File: src/rtl/fir_flow_ctrl.sv
// Valid/ready flow controller around a fixed-latency streaming FIR with an output FIFO and credit-based input stall.
// Define FIR_FLOW_FLUSH_EN to zero-flush the filter delay line after s_last and tag the final tail result.
module fir_flow_ctrl #(
    parameter int INPUT_WIDTH  = 16,
    parameter int OUTPUT_WIDTH = 26,
    parameter int NUM_TAPS     = 37,
    parameter int FIR_LATENCY  = 8,
    parameter int FIFO_DEPTH   = 16
) (
    input  logic                    clk,
    input  logic                    rst,
    input  logic                    s_valid,
    output logic                    s_ready,
    input  logic [INPUT_WIDTH-1:0]  s_data,
    input  logic                    s_last,
    output logic                    fir_valid_in,
    output logic [INPUT_WIDTH-1:0]  fir_din,
    input  logic                    fir_valid_out,
    input  logic [OUTPUT_WIDTH-1:0] fir_dout,
    output logic                    m_valid,
    input  logic                    m_ready,
    output logic [OUTPUT_WIDTH-1:0] m_data,
    output logic                    m_last,
    output logic                    busy,
    output logic                    ovf_err
);
    localparam int CW = $clog2(FIFO_DEPTH + 1);
    localparam int AW = $clog2(FIFO_DEPTH);

    typedef enum logic [1:0] {RUN, FLUSH, DRAIN} state_t;

    state_t            state;
    logic [CW-1:0]     inflight, inflight_next;
    logic [CW-1:0]     fifo_count, fifo_count_next;
    logic [CW-1:0]     last_pos;
    logic [AW-1:0]     wr_ptr, rd_ptr;
    logic [OUTPUT_WIDTH:0] mem [FIFO_DEPTH];
    logic [OUTPUT_WIDTH:0] head;
    logic              has_credit, handshake, issue, zero_issue, tag_issue;
    logic              tag_out, pop, full, push_ok, drop;

    // Every result ever issued must already own a FIFO slot, so credit counts in-flight samples too.
    assign has_credit = ({1'b0, fifo_count} + {1'b0, inflight}) < (CW + 1)'(FIFO_DEPTH);
    assign s_ready    = rst && (state == RUN) && has_credit;
    assign handshake  = s_valid && s_ready;
    assign issue      = handshake || zero_issue;

`ifdef FIR_FLOW_FLUSH_EN
    localparam int ZW = $clog2(NUM_TAPS);
    state_t        state_next;
    logic [ZW-1:0] zcnt, zcnt_next;

    // NOTE: every signal driven here gets a default first, so no path leaves a latch behind.
    always_comb begin
        state_next = state;
        zcnt_next  = zcnt;
        zero_issue = 1'b0;
        tag_issue  = 1'b0;
        case (state)
            RUN: begin
                if (handshake && s_last) begin
                    state_next = FLUSH;
                    zcnt_next  = ZW'(NUM_TAPS - 1);
                end
            end
            FLUSH: begin
                if (has_credit) begin
                    zero_issue = 1'b1;
                    zcnt_next  = zcnt - ZW'(1);
                    if (zcnt == ZW'(1)) begin
                        tag_issue  = 1'b1;
                        state_next = DRAIN;
                    end
                end
            end
            DRAIN:   if (inflight == '0) state_next = RUN;
            default: state_next = RUN;
        endcase
    end

    // NOTE: sequential state uses non-blocking assignments so all registers update together.
    always_ff @(posedge clk) begin
        if (!rst) begin
            state <= RUN;
            zcnt  <= '0;
        end else begin
            state <= state_next;
            zcnt  <= zcnt_next;
        end
    end
`else
    assign state      = RUN;
    assign zero_issue = 1'b0;
    assign tag_issue  = handshake && s_last;
`endif

    always_comb begin
        inflight_next = inflight;
        if (issue && !fir_valid_out)      inflight_next = inflight + CW'(1);
        else if (!issue && fir_valid_out) inflight_next = inflight - CW'(1);
    end

    // FIFO with show-ahead head; push and pop may coincide even when full.
    assign tag_out = fir_valid_out && (last_pos == CW'(1));
    assign pop     = m_valid && m_ready;
    assign full    = (fifo_count == CW'(FIFO_DEPTH));
    assign push_ok = fir_valid_out && (!full || pop);
    assign drop    = fir_valid_out && full && !pop;

    always_comb begin
        fifo_count_next = fifo_count;
        if (push_ok && !pop)      fifo_count_next = fifo_count + CW'(1);
        else if (!push_ok && pop) fifo_count_next = fifo_count - CW'(1);
    end

    // NOTE: the storage array has no reset; m_valid qualifies the head and the outputs are gated.
    always_ff @(posedge clk) begin
        if (rst && push_ok) mem[wr_ptr] <= {tag_out, fir_dout};
    end

    always_ff @(posedge clk) begin
        if (!rst) begin
            inflight     <= '0;
            fifo_count   <= '0;
            last_pos     <= '0;
            wr_ptr       <= '0;
            rd_ptr       <= '0;
            fir_valid_in <= 1'b0;
            fir_din      <= '0;
            ovf_err      <= 1'b0;
        end else begin
            inflight     <= inflight_next;
            fifo_count   <= fifo_count_next;
            fir_valid_in <= issue;
            if (issue) fir_din <= zero_issue ? '0 : s_data;
            if (push_ok) wr_ptr <= wr_ptr + AW'(1);
            if (pop)     rd_ptr <= rd_ptr + AW'(1);
            if (drop)    ovf_err <= 1'b1;
            if (tag_issue)                            last_pos <= inflight_next;
            else if (fir_valid_out && last_pos != '0) last_pos <= last_pos - CW'(1);
        end
    end

    assign head    = mem[rd_ptr];
    assign m_valid = (fifo_count != '0);
    assign m_data  = m_valid ? head[OUTPUT_WIDTH-1:0] : '0;
    assign m_last  = m_valid && head[OUTPUT_WIDTH];
    assign busy    = (state != RUN) || (inflight != '0) || (fifo_count != '0);

endmodule

File: config.mk
export PLATFORM = ihp-sg13g2
export DESIGN_NAME = fir_flow_ctrl
export DESIGN_NICKNAME = d
export VERILOG_FILES = /design/src/rtl/fir_flow_ctrl.sv
export SDC_FILE = /design/constraint.sdc
export NUM_CORES = 1
export LEC_CHECK = 0
export CORE_MARGIN = 20
export CORE_UTILIZATION = 60
export CTS_BUF_LIST = sg13g2_buf_8
export DETAILED_ROUTE_END_ITERATION = 8
export DONT_BUFFER_PORTS = 1
export HOLD_SLACK_MARGIN = 0.15
export MAX_ROUTING_LAYER = Metal4
export PLACE_DENSITY = 0.8
export SLEW_MARGIN = 20
export SYNTH_ARGS = -nofsm -noshare
export SYNTH_HDL_FRONTEND = slang
export SYNTH_SLANG_ARGS = --single-unit
File: constraint.sdc
create_clock -name clk -period 1.7 [get_ports clk]
set_input_delay 0.17 -clock clk [delete_from_list [all_inputs] [get_ports clk]]
set_output_delay 0.17 -clock clk [all_outputs]
set_load 0.005 [all_outputs]
## After elaboration in Yosys (flattened, before gate mapping)

Memories as Yosys holds them, arrays and structs flattened. A register that Yosys moved wholly into a read port is not among the register bits.
Index checks and enable logic that the tools add are counted.
Widths: inputs -> output; s select.

- Bits in registers: 41
- Memory bits (writable): 432
- Input bits: 48
- Output and inout bits: 48
- Word-level logic and storage cells: 58
- Memories kept: 1

- Add/subtract/negate cells: 8
- Order comparisons: 1
- Equality and inequality tests: 2
- Mux-type cells: 11
- Reduce and logical (&&, ||, !) cells: 27

Memory list:

| name | words | width | read ports | clocked after Yosys merged registers in | write ports | RTL line | text |
|---|---|---|---|---|---|---|---|
| mem | 16 | 27 | 1 | 1 | 1 | 37 | `logic [OUTPUT_WIDTH:0] mem [FIFO_DEPTH];` |

Operator list:

| operator | number |
|---|---|
| $mux 5 | 6 |
| $mux 26 | 1 |
| $logic_and 1x1->1 | 15 |
| $reduce_bool 5->1 | 3 |
| $sub 5x1->5 const B | 3 |
| $add 5x1->5 const B | 2 |
| $add 4x1->4 const B | 2 |
| $mux 4 | 2 |
| $add 5x5->6 | 1 |
| $lt 6x5->1 const B | 1 |
| $eq 5x1->1 const B | 1 |
| $eq 5x5->1 const B | 1 |
| $logic_not 1->1 | 5 |
| $reduce_bool 2->1 | 2 |
| $logic_or 1x1->1 | 2 |
| $mux 1 | 2 |

## Depth between registers and ports, before layout

Gate-level depths: netlist (run 1).

- Depth after elaboration: 9
- Depth in mapped cells: 11
- Gate-level depth less buffers: 5

## Worst setup path before layout (run 1)

OpenSTA, ideal clock, no wires.

- Path type: register -> register
- Start point: register fifo_count[2]
- End point: memory mem[2][0] in the netlist's numbering
- Setup time: 0.122 ns
- Data arrival time: 1.163 ns
- Required time: 1.578 ns
- Path slack: 0.415 ns
- Stages on the path, launching flop included: 11
- Clock period less this slack: 1.285 ns
- Path through: dfrbpq_1 buf_8 nor4_2 buf_8 nand3_1 buf_4 buf_16 nand4_1 buf_8 buf_16 mux2_1

- Word-level cells in the longest chain between the ends: 7

RTL lines:

| element | RTL line | text |
|---|---|---|
| start: declaration | 34 | `logic [CW-1:0] fifo_count, fifo_count_next;` |
| start signal: assignment | 133 | `fifo_count <= fifo_count_next;` |
| $eq 5x5->1 or $reduce_bool 5->1 (tied branches) | 106, 145 |  |
| $logic_not 1->1 or $logic_and 1x1->1 (tied branches) | 107, 105 |  |
| $logic_or 1x1->1 * | 107 | `assign push_ok = fir_valid_out && (!full \|\| pop);` |
| $logic_and 1x1->1 * | 107 |  |
| $logic_and 1x1->1 * | 118 | `if (rst && push_ok) mem[wr_ptr] <= {tag_out, fir_dout};` |
| $mux 1 * | 118 |  |
| $mux 1 (implied by the code) * | 118 |  |
| end: declaration | 37 |  |

Every way passes the cells marked *; elsewhere a longest branch is shown, timed or not.

## Worst setup path after layout (run 1)

- Start point: input port fir_valid_out
- End point: register last_pos[2]

- Word-level cells in the longest chain between the ends: 4

RTL lines:

| element | RTL line | text |
|---|---|---|
| start: declaration | 18 | `input logic fir_valid_out,` |
| $logic_and 1x1->1 or $logic_not 1->1 (tied branches) | 100, 99 |  |
| $mux 5 or $logic_and 1x1->1 (tied branches) | 100, 99 |  |
| $mux 5 | 99 | `if (issue && !fir_valid_out) inflight_next = inflight + CW'(1);` |
| $mux 5 | 139 | `if (tag_issue) last_pos <= inflight_next;` |
| end signal: assignment | 139 |  |
| end signal: assignment | 140 | `else if (fir_valid_out && last_pos != '0) last_pos <= last_pos - CW'(1);` |
| end: declaration | 35 | `logic [CW-1:0] last_pos;` |

Several ways; a longest one is shown, not always the timed one.
A chain may end at the register's enable or synchronous reset.

==> flow_summary.toml, run 1 <==
[pwr]
peakVddDrop_mv = 6.473
leakage_nw = 1667
finalPower_mw = 25.97
power.density_nw_per_um2 = 546.6

[worst_setup_path]
critPathKind = "input port to flop"
reg2reg_depth = 6
crit_path_max_fanout = 8
r2r-start = "fifo_count[4]$_SDFFE_PN0P_"
r2r_end = "last_pos[2]$_SDFFE_PN0P_"
critical_path_arrival_ns = 1.89
cp-start-kind = "input port"
endpoint_kind = "flop"
startpoint = "fir_valid_out"
required_ns = 1.92
r2r_setup_slack_ns = 0.07

[logic_synthesis]
synthCells = 1493
syn_area_per_cell_sq_um = 28.03
synth-simple-area-share_pct = 4.098
synth_compound_area_share_pct = 1.331
synthDistinctLibCells = 36
mappedNetlistArea_sq_um = 41840
synth-xor-area-share_pct = 0.5551
ys_ff_latch = 477
yosysSeqAreaShare_pct = 55.85
ys_warn_count = 1
muxShareOfSynthArea_pct = 30.75
synth_comb_area_leader = "multiplexers"

[cts]
cts_root_buf = "buf_8"
clk_latency_ns = 0.34
cts_buffers = 77
cts_max_path_buffers = 3
htree_levels = 4
clock-sinks = 477
cts_tree = "built"
clk_pin_slew_ns = 0.03

[global_routing]
grt.overflow.total = 0
antenna_found_initial = 0
grtUsageTotal_pct = 13.62
grt_pass1_vias = 14100
grt_max_degree = 18
grt_pass1_wl_mm = 107.5

[worst_hold_path]
hold_path_depth = 4
min_to = "mem[8][26]$_DFFE_PP_"
hp-class = "input port to flop"
holdCritStartpoint = "fir_valid_out"

[drt]
dr.pass1.iters = 5
drtIter0Drc = 641
wirelength_mm = 72.46
drc = 0
wl_per_cell_um = 33.67
num_vias = 13060
antenna_left = 0
via_per_inst = 6.069

[floorplanning]
core_area_sq_um = 68730
die_h_um = 304.1
tap_cells = 0
io_pins = 96
rows = 69
die_w_um = 304.1
initial_utilization_pct = 60.88
die_area_sq_um = 92460

[timing]
finalCriticalPeriod_ns = 1.665
fin_worst_skew_ns = 0.009392
fin_setup_tns_ns = 0
grt_setup_unrepaired = "true"
slew_headroom_pct = 84.79
final-hold-violation-count = 0
finalSetupViolations = 0
tightest_slew_ns = 0.3814
drv_fanout = 1
final_max_slew_viol_count = 0
max_freq_mhz = 600.7
layout_setup_ws_ns = 0.03540
period_share_pct = 97.92

[final_layout]
nFillCells = 2813
final_util_pct = 69.13
instances_no_fill = 2152
multi_input_area_sq_um = 15400
syn_to_final_growth_pct = 13.56
fin_nets = 2196
drive_gt1_share_pct = 9.898
antenna_cells = 0
register_area_sq_um = 23370

[placement]
dp.cells = 1955
pre_cts_slack_ns = 0.1212
dp_hpwl_mm = 50.48
io_buffers = 0
place.gp.congestion = 0.5972

[outcome]
status = "finished with violations"
violations = "fanout limit"

[run]
drv_cap = 0
timing repair:
action	in CTS	in global routing
endpoints found under the setup margin	26	28
setup buffers	0	6
resized for setup	27	40
pin swaps	1	2
endpoints found under the hold margin	466	0
hold buffers	49	0
cell type report:
cell class	count	share of cell area [%]
multi-input cells	826	32.41
flip-flops and latches	477	49.19
repair buffers	277	6.919
tie cells	477	7.286
clock buffers	81	4.021
clock inverters	2	0.02673
inverters	12	0.1451
Yosys cell counts, drive strengths merged:
master | n | area share, %
nand2b | 21 | 0.46
nor2b | 9 | 0.20
o21ai | 22 | 0.48
a221oi | 5 | 0.17
and2 | 31 | 0.67
nor3 | 11 | 0.33
nand4 | 8 | 0.21
inv | 12 | 0.16
a22oi | 2 | 0.052
nand2 | 43 | 0.77
xor2 | 6 | 0.21
and4 | 1 | 0.035
nand3b | 1 | 0.030
dfrbpq | 477 | 56
or2 | 5 | 0.11
nor4 | 6 | 0.23
a21oi | 29 | 0.63
and3 | 3 | 0.091
buf | 177 | 7.2
mux2 | 432 | 19
tiehi | 1 | 0.017
mux4 | 132 | 12
nor2 | 33 | 0.61
xnor2 | 10 | 0.35
or3 | 2 | 0.061
nand3 | 14 | 0.30
where the power goes:
part | internal (mW) | switching (mW)
combinational | 1.66 | 1.20
clock | 3.51 | 2.83
sequential | 16.4 | 0.361
kinds of logic after synthesis:
group | Yosys count
flops | 477
simple gates | 188
other cells | 1
xor+xnor | 16
mux | 564
compound gates | 58
buf+inv | 189
worst max-delay path, stage by stage:
cell and delay, ns:
dlygate4sd3_1 0.39, buf_1 0.19, nand2b_1 0.19, or3_1 0.23
o21ai_1 0.14, mux2_1 0.13, and2_1 0.08, dlygate4sd3_1 0.36
routing by layer:
metal,routed length [um],global-route usage [%],vias up
Metal1,-,-,6760
Metal2,40360,25.02,6160
Metal3,31200,15.37,140
Metal4,904,0,0
Metal5,0,-,-
registers in the layout, summed over array words and instances (netlist names), named ones only:
name	count
fifo_count	5
fir_din	16
fir_valid_in	1
inflight	5
last_pos	5
mem	432
ovf_err	1
rd_ptr	4
wr_ptr	4
how the worst max path moves through the flow:
stage	to	slack (ns)	cells past startpoint
3_5_place_dp	mem[10][11]$_DFFE_PP_	0.12	7
4_1_cts	m_data[16]	0.005	7
2_1_floorplan	mem[2][0]$_DFFE_PP_	0.41	10
6_report	last_pos[2]$_SDFFE_PN0P_	0.04	8
3_3_place_gp	mem[10][11]$_DFFE_PP_	0.13	7
5_1_grt	last_pos[2]$_SDFFE_PN0P_	-0.02	6
per-stage QoR:
step | area [sq um] | hold WS, ns
after global placement | 43910 | 0.2661
after global routing | 47520 | 0.1818
after CTS | 46760 | 0.1513
after floorplan | 45300 | 0.2620
after detailed placement | 43910 | 0.2683
final | 47520 | 0.1980
placed cells by master (no fill, tap or decap), types with 4 or more instances in the layout:
cell / count
dfrbpq_2: 4
nor2_2: 4
mux4_1: 132
and2_1: 28
dfrbpq_1: 473
a221oi_1: 5
dlygate4sd3_1: 49
nand2b_1: 21
nand2_1: 39
nor3_1: 5
nand3_1: 14
o21ai_1: 22
buf_1: 127
or2_1: 5
inv_1: 11
nand2_2: 4
tiehi: 477
nor2b_1: 8
nor2_1: 29
mux2_1: 431
buf_16: 6
buf_8: 104
xor2_1: 6
buf_2: 54
buf_4: 18
nand4_1: 8
xnor2_1: 10
a21oi_1: 28
nor3_2: 6
Power figures use the tool's default switching activity.
==> inputs of run 2 (changes only) <==
--- a/config.mk
+++ b/config.mk
@@ -7,7 +7,6 @@
 export LEC_CHECK = 0
 export CORE_MARGIN = 20
 export CORE_UTILIZATION = 60
-export CTS_BUF_LIST = sg13g2_buf_8
 export DETAILED_ROUTE_END_ITERATION = 8
 export DONT_BUFFER_PORTS = 1
 export HOLD_SLACK_MARGIN = 0.15
==> flow_summary.toml, run 2 (synthesis results as in run 1) <==
[outcome]
status = "finished with violations"
violations = "fanout limit"

[drt]
via_per_inst = 6.121
wl_per_cell_um = 33.78
routed-wl-metal4_um = 842
wl_metal2_mm = 40.92
wirelength_mm = 73.21
antenna_left = 0
num_vias = 13260
drc = 0
wl_metal3_mm = 31.45
drtIter0Drc = 648
dr.pass1.iters = 4

[worst_setup_path]
cp_top_family = "multiplexers"
crit_path_max_fanout = 8
crit_slowest_cell = "mux4_1"
crit_cells = 6
required_ns = 1.53
crit_path_max_incr_delay_ns = 0.24
crit_chain = "buf_8 -> buf_16 -> buf_16 -> mux4_1 -> mux4_1 -> and2_2"
critPathBufInv = 3
cp-start-kind = "flop"
endpoint_kind = "output port"
critPathKind = "flop to output port"
reg2reg_depth = 6
critical_path_arrival_ns = 1.47
r2r_setup_slack_ns = 0.06

[placement]
io_buffers = 0
pre_cts_slack_ns = 0.1212
dp_hpwl_mm = 50.48
place.gp.congestion = 0.5972

[cts]
clk_pin_slew_ns = 0.02
cts_root_buf = "buf_8"
htree_levels = 4
cts_tree = "built"
cts_buffers = 77
clock-sinks = 477
clk_latency_ns = 0.41
cts_max_path_buffers = 3

[final_layout]
syn_to_final_growth_pct = 18.65
largest_register = "mem"
layout_common_cells = "tiehi (477), dfrbpq_1 (472), mux2_1 (431)"
antenna_cells = 0
final_common_cell = "tiehi"
top_regs = "mem: 432 flops, fir_din: 16 flops"
fin_nets = 2212
drive_gt1_share_pct = 10.80
largest_reg_flops = 432

[timing]
slew_headroom_pct = 84.46
fin_worst_skew_ns = 0.007965
drv_fanout = 1
layout_setup_ws_ns = 0.05556
fin_setup_tns_ns = 0
period_share_pct = 96.73
tightest_slew_ns = 0.3898
final_max_slew_viol_count = 0
finalSetupViolations = 0
final-hold-violation-count = 0
max_freq_mhz = 608.1
finalCriticalPeriod_ns = 1.644
grt_setup_unrepaired = "true"

[floorplanning]
core_area_sq_um = 68730
io_pins = 96
die_h_um = 304.1
tap_cells = 0
die_w_um = 304.1
die_area_sq_um = 92460
initial_utilization_pct = 60.88
rows = 69

[global_routing]
antenna_found_initial = 0
grt_max_degree = 19
grt.overflow.total = 0
grt_pass1_vias = 14240
grtUsageTotal_pct = 13.84
grt_pass1_wl_mm = 108.9

[run]
drv_cap = 0

[pwr]
leakage_nw = 1615
peakVddDrop_mv = 20.41
power.density_nw_per_um2 = 605.3

[worst_hold_path]
hold_path_depth = 3
hp-class = "input port to flop"
-- run 2: cell count changes in the layout (fill, tap and decap cells not counted), sizes merged --
cell | before | now
buf | 309 | 325
inv | 14 | 12
dlygate4sd2 | 0 | 1
-- run 2: what timing repair did --
action	CTS	global route
hold buffers	50	0
setup endpoints to repair	27	445
pin swaps	4	8
setup buffers	3	18
cloned	0	0
resized for setup	60	40
hold endpoints to repair	469	0
-- run 2: worst paths after layout --
kind / to / start
setup / recovery: m_data[4] / flop
hold reg to reg: mem[14][26]$_DFFE_PP_ / mem[14][26]$_DFFE_PP_
hold / removal: ovf_err$_SDFFE_PN0P_ / fir_valid_out
setup reg to reg: last_pos[2]$_SDFFE_PN0P_ / fifo_count[4]$_SDFFE_PN0P_
-- run 2: area by class of cell --
class | count | area, sq um
Clock buffer | 82 | 3676
Fill cell | 2580 | 19090
Tie cell | 477 | 3462
Timing Repair Buffer | 293 | 3640
Inverter | 12 | 70.76
Sequential cell | 477 | 23380
Multi-Input combinational cell | 826 | 15420
-- run 2: where the power goes --
part | internal (mW) | switching [mW]
combinational | 1.69 | 1.22
clock | 6.92 | 3.40
sequential | 16.4 | 0.365
-- run 2: worst register-to-register path, stage by stage, from the launching register on --
cell and delay [ns]:
dfrbpq_1 0.25, nor2_1 0.09, nand3_1 0.17, nor4_2 0.32, mux2_1 0.23, and2_1 0.08
dlygate4sd3_1 0.37
-- run 2: routing by layer --
layer / track usage (%) / share of wire [%] / up-vias
Metal1: - / - / 6804
Metal2: 25.54 / 56 / 6306
Metal5: - / 0 / -
Metal4: 0 / 1.2 / 0
Metal3: 15.52 / 43 / 154
-- run 2: stage by stage --
step	std cells	area, sq um	hold WS [ns]	utilization (%)	power [mW]
floorplan	1969	45300	0.2620	-	18.97
global placement	1955	43910	0.2661	63.89	19.42
detailed placement	1955	43910	0.2683	63.89	19.50
CTS	2090	48820	0.2060	71.04	30.00
global route	2167	49650	0.1951	72.23	30.81
finish	2167	49650	0.2316	72.23	30.05
